==> src/rtl/uart_pkg.sv <==
// Constants shared between the UART controller and its receive-side buffering.
package uart_pkg;

  // Word width assembled by the controller from a byte pair.
  localparam int UART_WORD_W = 16;

  localparam int UART_RX_FIFO_DEPTH = 16;

endpackage

==> src/rtl/uart_fifo_mem.sv <==
// Simple dual-port storage for the UART receive FIFO: one write port, one
// combinational read address. Storage is deliberately not reset.
module uart_fifo_mem #(
  parameter int DATA_W = 16,
  parameter int DEPTH  = 16,
  parameter int ADDR_W = $clog2(DEPTH)
) (
  input  logic              clk_i,
  input  logic              we_i,
  input  logic [ADDR_W-1:0] waddr_i,
  input  logic [DATA_W-1:0] wdata_i,
  input  logic [ADDR_W-1:0] raddr_i,
  output logic [DATA_W-1:0] rdata_o
);

  logic [DATA_W-1:0] mem_q [DEPTH];

  always_ff @(posedge clk_i) begin
    if (we_i) begin
      mem_q[waddr_i] <= wdata_i;
    end
  end

  assign rdata_o = mem_q[raddr_i];

endmodule

==> src/rtl/uart_rx_fifo.sv <==
// Receive FIFO between the UART controller and a host-side consumer.
// Define UART_RX_FIFO_FWFT_EN for first-word-fall-through reads; default is a registered 1-cycle read.
module uart_rx_fifo
  import uart_pkg::*;
#(
  parameter int DATA_W   = UART_WORD_W,
  parameter int DEPTH    = UART_RX_FIFO_DEPTH,
  parameter int AFULL_TH = 12
) (
  input  logic                     clk,
  input  logic                     rst,
  input  logic                     wr_en,
  input  logic [DATA_W-1:0]        wr_data,
  output logic                     full,
  output logic                     almost_full,
  input  logic                     rd_en,
  output logic [DATA_W-1:0]        rd_data,
  output logic                     rd_valid,
  output logic                     empty,
  output logic [$clog2(DEPTH):0]   count,
  output logic                     overflow,
  output logic                     underflow,
  input  logic                     clr_err
);

  localparam int ADDR_W = $clog2(DEPTH);
  localparam int CNT_W  = ADDR_W + 1;

  localparam logic [ADDR_W:0]  PTR_ONE   = 1;
  localparam logic [CNT_W-1:0] CNT_ONE   = 1;
  localparam logic [CNT_W-1:0] CNT_DEPTH = CNT_W'(DEPTH);
  localparam logic [CNT_W-1:0] CNT_AFTH  = CNT_W'(AFULL_TH);

  logic [ADDR_W:0]    wr_ptr_q, wr_ptr_d;
  logic [ADDR_W:0]    rd_ptr_q, rd_ptr_d;
  logic [CNT_W-1:0]   count_q, count_d;
  logic               full_q, full_d;
  logic               empty_q, empty_d;
  logic               afull_q, afull_d;
  logic               ovf_q, ovf_d;
  logic               unf_q, unf_d;
  logic               wr_acc, rd_acc;
  logic [DATA_W-1:0]  mem_rdata;

  // Accepts are gated by the registered flags only, so a write while full is
  // dropped even if a read frees a slot in the same cycle.
  always_comb begin
    wr_acc   = wr_en & ~full_q;
    rd_acc   = rd_en & ~empty_q;
    wr_ptr_d = wr_acc ? (wr_ptr_q + PTR_ONE) : wr_ptr_q;
    rd_ptr_d = rd_acc ? (rd_ptr_q + PTR_ONE) : rd_ptr_q;
    count_d  = count_q;
    case ({wr_acc, rd_acc})
      2'b10:   count_d = count_q + CNT_ONE;
      2'b01:   count_d = count_q - CNT_ONE;
      default: count_d = count_q;
    endcase
    full_d  = (count_d == CNT_DEPTH);
    empty_d = (count_d == '0);
    afull_d = (count_d >= CNT_AFTH);
    // A new error event outranks a coincident clear.
    ovf_d   = (ovf_q & ~clr_err) | (wr_en & full_q);
    unf_d   = (unf_q & ~clr_err) | (rd_en & empty_q);
  end

  always_ff @(posedge clk) begin
    if (rst) begin
      wr_ptr_q <= '0;
      rd_ptr_q <= '0;
      count_q  <= '0;
      full_q   <= 1'b0;
      empty_q  <= 1'b1;
      afull_q  <= 1'b0;
      ovf_q    <= 1'b0;
      unf_q    <= 1'b0;
    end else begin
      wr_ptr_q <= wr_ptr_d;
      rd_ptr_q <= rd_ptr_d;
      count_q  <= count_d;
      full_q   <= full_d;
      empty_q  <= empty_d;
      afull_q  <= afull_d;
      ovf_q    <= ovf_d;
      unf_q    <= unf_d;
    end
  end

  uart_fifo_mem #(
    .DATA_W (DATA_W),
    .DEPTH  (DEPTH),
    .ADDR_W (ADDR_W)
  ) u_mem (
    .clk_i   (clk),
    .we_i    (wr_acc),
    .waddr_i (wr_ptr_q[ADDR_W-1:0]),
    .wdata_i (wr_data),
    .raddr_i (rd_ptr_q[ADDR_W-1:0]),
    .rdata_o (mem_rdata)
  );

`ifdef UART_RX_FIFO_FWFT_EN
  // Masked while empty so stale array contents never leak out after reset.
  assign rd_data  = empty_q ? '0 : mem_rdata;
  assign rd_valid = ~empty_q;
`else
  logic [DATA_W-1:0] rd_data_q;
  logic              rd_valid_q;

  always_ff @(posedge clk) begin
    if (rst) begin
      rd_data_q  <= '0;
      rd_valid_q <= 1'b0;
    end else begin
      rd_valid_q <= rd_acc;
      if (rd_acc) begin
        rd_data_q <= mem_rdata;
      end
    end
  end

  assign rd_data  = rd_data_q;
  assign rd_valid = rd_valid_q;
`endif

  assign full        = full_q;
  assign almost_full = afull_q;
  assign empty       = empty_q;
  assign count       = count_q;
  assign overflow    = ovf_q;
  assign underflow   = unf_q;

endmodule

==> config.mk <==
export PLATFORM = asap7
export DESIGN_NAME = uart_rx_fifo
export DESIGN_NICKNAME = d
export VERILOG_FILES = /design/src/rtl/uart_pkg.sv /design/src/rtl/uart_fifo_mem.sv /design/src/rtl/uart_rx_fifo.sv
export SDC_FILE = /design/constraint.sdc
export NUM_CORES = 1
export LEC_CHECK = 0
export BUFFER_PORTS_ARGS = -buffer_cell BUFx3_ASAP7_75t_R
export CORE_MARGIN = 2.5
export CORE_UTILIZATION = 30
export CORNER = TC
export DETAILED_ROUTE_END_ITERATION = 8
export PLACE_DENSITY_LB_ADDON = 0.2
export SYNTH_ARGS = -nofsm -noshare
export SYNTH_HDL_FRONTEND = slang
export SYNTH_SLANG_ARGS = --single-unit
==> constraint.sdc <==
# times in ps, capacitances in fF
create_clock -name clk -period 420 [get_ports clk]
set_clock_uncertainty 5 [all_clocks]
set_input_delay 63 -clock clk [delete_from_list [all_inputs] [get_ports clk]]
set_output_delay 63 -clock clk [all_outputs]
set_load 1 [all_outputs]
[Yosys cells after proc, flatten, opt, wreduce, memory -nomap -nowiden]
Memories as Yosys holds them, arrays and structs flattened. A register that Yosys moved wholly into a read port is not among the register bits.
Cells that the tools add are included.
Word-level totals
  bits in registers: 21
  bits in writable memories: 256
  logic and storage cells: 33
  memories kept: 1
Operators by class
  add/subtract/negate cells: 4
  order comparisons: 1
  eq/ne operators: 3
  mux-type cells: 3
  bitwise logic cells: 11
  reductions and logical operators: 1
Memory list
  u_mem.mem_q: depth 16, bits a word 16, read ports 1, clocked after Yosys merged registers in 1, write ports 1, line uart_fifo_mem.sv:16  | logic [DATA_W-1:0] mem_q [DEPTH];
Operator list (number)
  5-bit by 1-bit adder with 5-bit output (second input constant): 3
  5-bit case mux with 2 select lines: 1
  1-bit bitwise AND: 6
  5-bit equality test (second input constant): 1
  5-bit by 4-bit greater-or-equal comparator with 1-bit output (second input constant): 1
  5-bit logical NOT: 1
  5-bit by 1-bit subtractor with 5-bit output (second input constant): 1
  1-bit NOT: 3
  2-bit by 1-bit equality test with 1-bit output (second input constant): 1
  2-bit equality test (second input constant): 1
  1-bit two-way mux: 2
  1-bit OR: 2

[Depth between registers and ports, before layout]
Gate-level depths: netlist of the first run.
  depth after elaboration: 5
  depth in mapped cells: 8
  depth with buffers taken out: 8

[Cells and area by module]
A second synthesis of the first run with hierarchy kept.
Unflattened totals
  cells, all modules: 1526
  area total of the unflattened synthesis: 198.375 um2
Modules (own cells, without submodules)
  uart_fifo_mem: times used 1, cells each 1350, area an instance 175.514 um2
  uart_rx_fifo: times used 1, cells each 176, area an instance 22.861 um2

[Worst setup path after synthesis of the first run]
OpenSTA, ideal clock, no wires.
  kind: reg2reg
  start: register empty_q, in the netlist empty
  end: register afull_q, in the netlist almost_full
  data arrival time: 272.2 ps
  path slack: 121.8 ps
  stages on the path, launching flop included: 9
  clock period less this slack: 298.2 ps
  cells stage by stage: DFFHQNx1 -> AND2x2 -> AND2x2 -> FAx1 -> INVx1 -> OA211x2 -> OR4x1 -> AO21x1 -> AOI21x1
Between the ends
  cells in the longest elaborated chain, start to end: 5
  elaborated cells between the ends (all ways): 6
RTL lines
  start: declaration: line uart_rx_fifo.sv:38  | logic empty_q, empty_d;
  start signal: assignment: line uart_rx_fifo.sv:81  | empty_q <= empty_d;
  1-bit NOT *: line uart_rx_fifo.sv:49  | rd_acc = rd_en & ~empty_q;
  1-bit bitwise AND *: line uart_rx_fifo.sv:49
  2-bit by 1-bit equality test with 1-bit output or 2-bit equality test (tied branches): line uart_rx_fifo.sv:53  | case ({wr_acc, rd_acc})
  5-bit case mux with 2 select lines *: line uart_rx_fifo.sv:53
  5-bit by 4-bit greater-or-equal comparator with 1-bit output *: line uart_rx_fifo.sv:60  | afull_d = (count_d >= CNT_AFTH);
  end signal: assignment: line uart_rx_fifo.sv:82  | afull_q <= afull_d;
  end: declaration: line uart_rx_fifo.sv:39  | logic afull_q, afull_d;
Mark *: on every way between the ends. The rest lies on a longest branch, timed or not.
A chain may end at the register's enable or synchronous reset.

==> results of run 1 <==
[cells by family after synthesis]
family,Yosys count,synth area share
xor gates and xnor gates,8,0.006662
DFF,291,0.4406
buffers and inverters,229,0.07525
AOI/OAI and AO/OA,462,0.2567
adders and majority gates,1,0.001060
and+or+nand+nor,479,0.2197
[power by group]
group	switching, mW	total, mW	internal (mW)
combinational	0.211	0.481	0.270
sequential	0.0836	1.12	1.03
clock	0.294	0.644	0.350
[critical path, stage by stage, from the launching register on]
cell and delay, ps:
DFFHQNx3 89, BUFx6f 41, AND2x2 49, AO21x1 25, AOI221x1 26, AO221x1 35
OA211x2 26
[stage by stage]
stage	cells	cell area, sq um	total power [mW]
final	1700	205.4	2.242
after CTS	1700	205.4	2.258
after detailed placement	1667	198.1	1.627
after global routing	1700	205.4	2.307
after floorplan	1470	192.6	1.564
after global placement	1667	198.1	1.627
[layout by cell type (no fill, tap or decap)]
master / n
BUFx10: 2
DFFHQNx3: 1
FAx1: 1
BUFx8: 3
INVx3: 3
OA211x2: 82
AND5x2: 1
OR3x1: 37
NAND2x1: 186
AO32x1: 1
BUFx3: 75
OR5x1: 2
AND3x1: 14
AO21x1: 213
AND4x1: 4
OR4x1: 1
BUFx16f: 16
NAND3x1: 1
INVx1: 103
BUFx6f: 14
DFFHQNx1: 290
AO22x1: 2
XNOR2x2: 8
BUFx24: 1
BUFx2: 7
BUFx4f: 1
AO221x1: 16
NOR2x1: 148
AOI21x1: 2
AND2x2: 84
INVx2: 1
AO31x2: 1
OA21x2: 113
OR2x2: 1
AOI221x1: 32
[per-layer routing]
metal	vias to the layer above	routed length, um	part of all wire	global-route usage
M1	4875	-	-	-
M3	450	2011	0.45	0.1065
M7	-	0	0	0
M4	53	283	0.063	0.01337
M2	7193	2121	0.47	0.1470
M6	0	0	0	0
M5	0	96	0.021	0.008622
[area by class of cell]
type / instances / area share
Clock inverter: 3 / 0.001065
Clock buffer: 29 / 0.03435
Tap cell: 233 / 0.03307
Timing Repair Buffer: 90 / 0.04223
Multi-Input combinational cell: 950 / 0.4539
Sequential cell: 291 / 0.4132
Inverter: 104 / 0.02221
[worst paths after layout]
kind / slack, ps / start / endpoint
hold reg to reg: 55 / count[1] / count[1]
setup / recovery: 72 / rd_ptr_q[0] / rd_data[14]
hold / removal: 4 / rst / almost_full
setup reg to reg: 72 / rd_ptr_q[0] / rd_data[14]
[registers in the layout, indices dropped and copies added, names as in the netlist]
signal       count
empty            1
rd_valid         1
overflow         1
underflow        1
wr_ptr_q         4
rd_data         16
full             1
u_mem.mem_q    256
rd_ptr_q         4
count            5
almost_full      1
[what timing repair did]
item	CTS	global route
setup endpoints to repair	0	0
endpoints found under the hold margin	6	0
hold buffers	1	0
==> results.cfg, run 1 <==
[synthesis]
synth_area_per_cell_sq_um = 0.1310
async_reset_ff_frac = 0
yosysWarningCount = 1
synthDistinctLibCells = 29
ys_top_cells_by_area = DFFHQNx1 44%, AO21x1 9.7%, NAND2x1 8.4%
synth_top_area_share = 0.4406
yosysMostFrequentCell = DFFHQNx1
syn_inst = 1470
synth_common_cells = 291 x DFFHQNx1, 213 x AO21x1, 186 x NAND2x1, 148 x NOR2x1, 113 x OA21x2
synth_nets = 1492
yosysSeqAreaShare = 0.4406
synth_area_sq_um = 192.6
ys_ff_latch = 291
synth_ff_type = DFFHQNx1
yosysTopAreaCell = DFFHQNx1

[clock_tree]
postCtsSetupRepairBufs = 0
cts_buffers = 18
cts_root_buf = BUFx8
post_cts_resize_count = 0
clk_pin_slew_ps = 17
htreeDepth = 1
clock_latency_ps = 91
cts_tree = done
clk_path_buf_depth = 3
cts.sinks = 291

[finish]
utilization = 0.3237
nets = 1477
nFillCells = 2937
register_area_sq_um = 84.88
area_delta_synth_final_pct = 6.670
antenna_cells = 0
layout-drive-gt1-share = 0.2822
multi_input_area_sq_um = 93.24

[sta]
finalHoldViolCount = 0
max_freq_ghz = 2.874
setup_viol = 0
fin_crit_sh = 0.8285
min_period_ps = 348.0
tightestPinTransition_ps = 235.6
finalWorstSetupSlack_ps = 72.02
holdWs_ps = 3.955
grt_setup_unrepaired = no
tns_ps = 0
slew_headroom = 0.2638
slew_viol_final = 0

[grt]
grt_pass1_vias = 10960
grtUsageTotal = 0.05672
grt.overflow.total = 0
grt_pass1_wl_um = 6631
grt_max_degree = 67

[worst_setup_path]
start_kind = flop
crit_type = flop to flop
crit_path_end_kind = flop
reg2regPathDepth = 6
arrival_ps = 416
critPathMaxFanout = 66
required_ps = 488

[routing]
routed_wl_um = 4513
drtPass1Iterations = 4
num_vias = 12570
drtIter0Drc = 245
drt-vias-per-instance = 7.395
wire_per_inst_um = 2.655
post-route-drc-count = 0
drtAntennaViolNets = 0

[place]
globalplace.congestion = 0.5386
place_hpwl_um = 2854
portBuffers = 47
place_worst_setup_slack_ps = 87.25

[pwr]
irDropWorstVdd_mv = 3.086
power.density_nw_per_um2 = 10910
p_leak_nw = 193.9

[floorplan]
coreArea_sq_um = 634.6
die_w_um = 30.34
io-pin-count = 48
die-area_sq_um = 920.3
row_count = 93
die_y_um = 30.34
floorplan.initialDensity = 0.3035

[outcome]
status = finished clean

[run]
max_cap_violations = 0

[worst_hold_path]
min_path_cells = 3
hold_class = primary input to flop
Note: power is estimated with default switching activity, not from simulation.
==> run 2, diff against run 1 <==
==> constraint.sdc (replaced) <==
# times in ps, capacitances in fF
create_clock -name clk -period 360 [get_ports clk]
set_clock_uncertainty 5 [all_clocks]
set_input_delay 54 -clock clk [delete_from_list [all_inputs] [get_ports clk]]
set_output_delay 54 -clock clk [all_outputs]
set_load 1 [all_outputs]
==> run 2 against run 1 <==
  * Count of clock-buffer cells in the layout is 1 higher
  * Setup slack got worse by 61 ps
  * Sequential share of layout area fell by 0.62 points
  * Utilization increased by 0.49 points
  * First-iteration DRC count is 5.7% lower
  * Via count increased by 0.43%
  * Fmax shrank 0.19%
  * Cell count rose by 1.5%
==> results.cfg, run 2 (synthesis gave the netlist of run 1 again) <==
[worst_hold_path]
hold_class = primary input to flop

[finish]
final_cell_mix = 290 x DFFHQNx1, 213 x AO21x1, 186 x NAND2x1
utilization = 0.3287
layout_commonest_cell = DFFHQNx1
largest_reg_flops = 256
area_delta_synth_final_pct = 8.298
layout-drive-gt1-share = 0.2947
nets = 1503
final_cells = 1726
antenna_cells = 0
top_register = u_mem.mem_q
nFillCells = 2885

[clock_tree]
cts.sinks = 291
clk_pin_slew_ps = 17
htreeDepth = 1
ctsHoldBuffers = 21
clk_path_buf_depth = 3
post_cts_resize_count = 0
clock_latency_ps = 90
postCtsSetupRepairBufs = 0
cts_buffers = 18
cts_tree = done
cts_root_buf = BUFx8

[floorplan]
die_w_um = 30.34
floorplan.initialDensity = 0.3035
row_count = 93
die-area_sq_um = 920.3
coreArea_sq_um = 634.6
io-pin-count = 48
die_y_um = 30.34

[routing]
drtPass1Iterations = 4
m2Wirelength_um = 2090
m4_length_um = 300
drtAntennaViolNets = 0
wire_per_inst_um = 2.625
routed-wl-m3_um = 2054
post-route-drc-count = 0
drtIter0Drc = 231
drt-vias-per-instance = 7.315
num_vias = 12630
routed_wl_um = 4531

[sta]
fin_crit_sh = 0.9685
slew_viol_final = 0
max_freq_ghz = 2.868
holdWs_ps = 13.42
min_period_ps = 348.7
tns_ps = 0
finalHoldViolCount = 0
grt_setup_unrepaired = no
tightestPinTransition_ps = 155.0
slew_headroom = 0.5157
setup_viol = 0

[outcome]
status = finished clean

[grt]
grt.overflow.total = 0
grt_max_degree = 101
grt_pass1_vias = 11130
grt_pass1_wl_um = 6691
grtUsageTotal = 0.05720

[worst_setup_path]
arrival_ps = 421
start_kind = flop
crit_type = flop to flop
required_ps = 433
crit_path_end_kind = flop
critPathMaxFanout = 100

[place]
globalplace.congestion = 0.5187
place_hpwl_um = 2838
placed_cells = 1672
portBuffers = 47

[pwr]
p_leak_nw = 198.4
irDropWorstVdd_mv = 3.615
power.density_nw_per_um2 = 12840
power.total_mw = 2.679

[run]
max_cap_violations = 0
run 2: changes by cell type in the layout (fill, tap and decap cells not counted), sizes merged:
cell  change
INV       -1
BUF      +27
run 2: metrics by stage:
step                area, sq um  worst slack [ps]
CTS                       208.5             48.04
global placement          199.0             44.54
global route              208.6             10.29
finish                    208.6             11.35
detailed placement        199.0             40.00
floorplan                 192.6             61.75
run 2: power breakdown:
group	internal, mW	switching, mW	leakage (nW)	total [mW]
logic	0.323	0.246	122	0.570
clock network	0.456	0.350	12.2	0.806
registers	1.21	0.0979	63.7	1.30
total	1.98	0.694	198	2.68
run 2: worst max-delay path, cell delays in order, from the launching register on:
cell and delay, ps:
DFFHQNx3 85, BUFx24 40, OA211x2 64, OR3x1 31, AO221x1 30, OA211x2 36
run 2: final timing paths:
check	to	slack (ps)	cells after the start	from
setup / recovery	rd_data[4]	11	5	rd_ptr_q[0]
hold / removal	u_mem.mem_q[0][11]	13	3	wr_data[11]
setup reg to reg	rd_data[4]	11	5	rd_ptr_q[0]
hold reg to reg	count[1]	55	1	count[1]
run 2: metal layers:
metal	global-route usage	vias to the layer above	part of all wire
M7	0	-	0
M2	0.1455	7178	0.46
M3	0.1097	465	0.45
M6	0	0	0
M4	0.01341	53	0.066
M1	-	4927	-
M5	0.008708	2	0.019
run 2: cell type report:
cell class / count / area [sq um] / share of cell area
multi-input combinational: 950 / 93.24 / 0.4470
tap: 233 / 6.794 / 0.03258
inverter: 104 / 4.564 / 0.02188
timing repair buffer: 116 / 11.11 / 0.05327
sequential: 291 / 84.88 / 0.4070
clock inverter: 2 / 0.1750 / 0.0008389
clock buffer: 30 / 7.800 / 0.03740
==> run 3, diff against run 2 <==
--- a/config.mk
+++ b/config.mk
@@ -5,6 +5,7 @@
 export SDC_FILE = /design/constraint.sdc
 export NUM_CORES = 1
 export LEC_CHECK = 0
+export ABC_CLOCK_PERIOD_IN_PS = 360
 export BUFFER_PORTS_ARGS = -buffer_cell BUFx3_ASAP7_75t_R
 export CORE_MARGIN = 2.5
 export CORE_UTILIZATION = 30
@@ -13,4 +14,6 @@
 export PLACE_DENSITY_LB_ADDON = 0.2
 export SYNTH_ARGS = -nofsm -noshare
 export SYNTH_HDL_FRONTEND = slang
+export SYNTH_HIERARCHICAL = 1
+export SYNTH_MINIMUM_KEEP_SIZE = 0
 export SYNTH_SLANG_ARGS = --single-unit
==> run 3 against run 2 <==
  * Count of clock-buffer cells in the layout did not move
  * Cell count increased by 2.6%
  * Synthesized cell count is 3.8% higher
  * Critical endpoint is now rd_data[10]
==> results.cfg, run 3 <==
[pwr]
p_leak_nw = 201.9
p_seq_frac = 0.475
internal-power_mw = 2.010
p_comb_frac = 0.224
power.density_nw_per_um2 = 12800
p_clk_frac = 0.301
swShare = 0.2563
switching_power_mw = 0.6928
irDropWorstVdd_mv = 4.163

[sta]
min_period_ps = 336.9
grt_setup_unrepaired = no
fin_crit_sh = 0.9358
max_freq_ghz = 2.968
slew_headroom = 0.6321
finalHoldViolCount = 0
tightestPinTransition_ps = 117.7
tns_ps = 0
setup_viol = 0
slew_viol_final = 0

[finish]
layout_commonest_cell = NAND2x1
layout-drive-gt1-share = 0.3596
final_cell_mix = 293 x NAND2x1, 291 x DFFHQNx1, 170 x INVx1
nFillCells = 3076
top_register = u_mem/mem_q
largest_reg_flops = 256
register_area_sq_um = 84.86
antenna_cells = 0
multi_input_area_sq_um = 93.59
nets = 1545
fin_area_sq_um = 211.2
area_delta_synth_final_pct = 6.453

[synthesis]
ys_ff_latch = 291
synth_area_per_cell_sq_um = 0.1300
synthDistinctLibCells = 34
synth_nets = 1548
yosysSeqAreaShare = 0.4278
synth_common_cells = 293 x NAND2x1, 291 x DFFHQNx1, 173 x INVx1, 161 x OA21x2, 146 x OA211x2
syn_inst = 1526
synth_top_area_share = 0.4278
yosysWarningCount = 33
synth_ff_type = DFFHQNx1
yosysTopAreaCell = DFFHQNx1
yosysMostFrequentCell = NAND2x1
synth_area_sq_um = 198.4
ys_top_cells_by_area = DFFHQNx1 43%, NAND2x1 13%, OA211x2 8.6%
async_reset_ff_frac = 0

[worst_setup_path]
cp_top_family = compound AO/OA/AOI/OAI gates
cp_cell_sequence = INVx4 > BUFx6f > NAND2x1 > OA211x2 > OA33x2 > AND2x4 > OR2x2 > OA211x2
start_kind = flop
path_buf_inv = 2
arrival_ps = 412
critPathMaxFanout = 40
crit_path_end_kind = flop
critical_path.max_stage_delay_ps = 63
cp_common_cell = OA211x2
required_ps = 435
slowest_stage = DFFHQNx1
crit_type = flop to flop

[routing]
post-route-drc-count = 0
m4_length_um = 242
wire_per_inst_um = 2.571
num_vias = 12710
drtPass1Iterations = 4
m2Wirelength_um = 2089
drtAntennaViolNets = 0
routed_wl_um = 4554
routed-wl-m3_um = 2140
drtIter0Drc = 257
drt-vias-per-instance = 7.177

[clock_tree]
cts_tree = done
cts.sinks = 291
htreeDepth = 1
cts_root_buf = BUFx8
clk_path_buf_depth = 3
clock_latency_ps = 90
clk_pin_slew_ps = 18
cts_buffers = 18

[place]
place_hpwl_um = 2655
globalplace.congestion = 0.5256
portBuffers = 47
dpl_cell_area_sq_um = 201.4

[grt]
grt_pass1_wl_um = 6667
grt.overflow.total = 0
grt_pass1_vias = 11170
grtUsageTotal = 0.05636
grt_max_degree = 65

[floorplan]
coreArea_sq_um = 651.0
row_count = 94
io-pin-count = 48
die-area_sq_um = 943.4
die_w_um = 30.71
die_y_um = 30.71
floorplan.initialDensity = 0.3047

[run]
max_cap_violations = 0

[worst_hold_path]
hold_class = primary input to flop

[outcome]
status = finished clean
run 3: cell count changes in the layout (fill, tap and decap cells not counted), moves of 19 or more:
cell and delta:
INVx1 +67, NOR2x1 -47, OA21x2 +48, OA211x2 +64
NAND2x1 +107, OA33x2 +32, AO21x1 -112, AOI221x1 -32
AND2x2 -69, OR3x1 -33, BUFx3 -19
run 3: cell type report:
| class | instances | share of cell area |
|---|---|---|
| inverters | 174 | 0.03673 |
| well taps | 236 | 0.03259 |
| multi-input cells | 935 | 0.4432 |
| clock inverters | 2 | 0.0008285 |
| repair buffers | 103 | 0.04743 |
| clock buffers | 30 | 0.03742 |
| flip-flops and latches | 291 | 0.4018 |
run 3: path summary, 6_finish.rpt:
path	start	end	slack [ps]	cells after the start
max	rd_ptr_q[1]	rd_data[10]	23	8
min	wr_data[2]	u_mem/mem_q[2][2]	13	3
max reg2reg	rd_ptr_q[1]	rd_data[10]	23	8
min reg2reg	count[1]	count[1]	51	1
run 3: per-stage QoR:
step	setup WS, ps	std cells	total power [mW]	hold WS, ps	utilization
finish	23.12	1771	2.703	12.73	0.3244
global route	15.00	1771	2.779	9.175	0.3244
CTS	26.60	1771	2.721	7.882	0.3244
detailed placement	34.25	1716	1.917	51.51	0.3094
global placement	36.46	1716	1.917	50.59	0.3094
floorplan	50.66	1526	1.839	48.71	-
run 3: layer usage:
| metal | vias to the layer above | share of wire | global-route usage |
|---|---|---|---|
| M7 | - | 0 | 0 |
| M6 | 0 | 0 | 0 |
| M5 | 0 | 0.018 | 0.009231 |
| M4 | 49 | 0.053 | 0.008948 |
| M3 | 464 | 0.47 | 0.1127 |
| M2 | 7173 | 0.46 | 0.1414 |
| M1 | 5025 | - | - |
run 3: timing repair:
item / in CTS / in global routing
hold endpoints to repair: 242 / 0
hold buffers: 23 / 0
setup buffers: 0 / 0
gates resized for setup: 0 / 0
endpoints found under the setup margin: 0 / 0
run 3: power by group through the flow:
| stage | Clock, mW | Combinational [mW] | Sequential, mW |
|---|---|---|---|
| CTS | 0.826 | 0.609 | 1.29 |
| finish | 0.814 | 0.606 | 1.28 |
| global route | 0.853 | 0.637 | 1.29 |
| floorplan | 0 | 0.532 | 1.31 |
| global placement | 0 | 0.600 | 1.32 |
| detailed placement | 0 | 0.601 | 1.32 |
run 3: cells by family (layout without fill, tap and decap cells):
kind of cell,count (synthesis),after routing,share of synthesized area
flops,291,291,0.4278
buf+inv,300,309,0.1005
xor+xnor,11,11,0.008893
compound gates,447,447,0.2416
simple gates,476,476,0.2203
fa+ha+maj,1,1,0.001029
run 3: worst register-to-register path: cells and delay by family (launching register included):
family | cells | stage delay, ps
compound gates | 3 | 113
buf+inv | 2 | 77
simple gates | 3 | 72
flops | 1 | 63
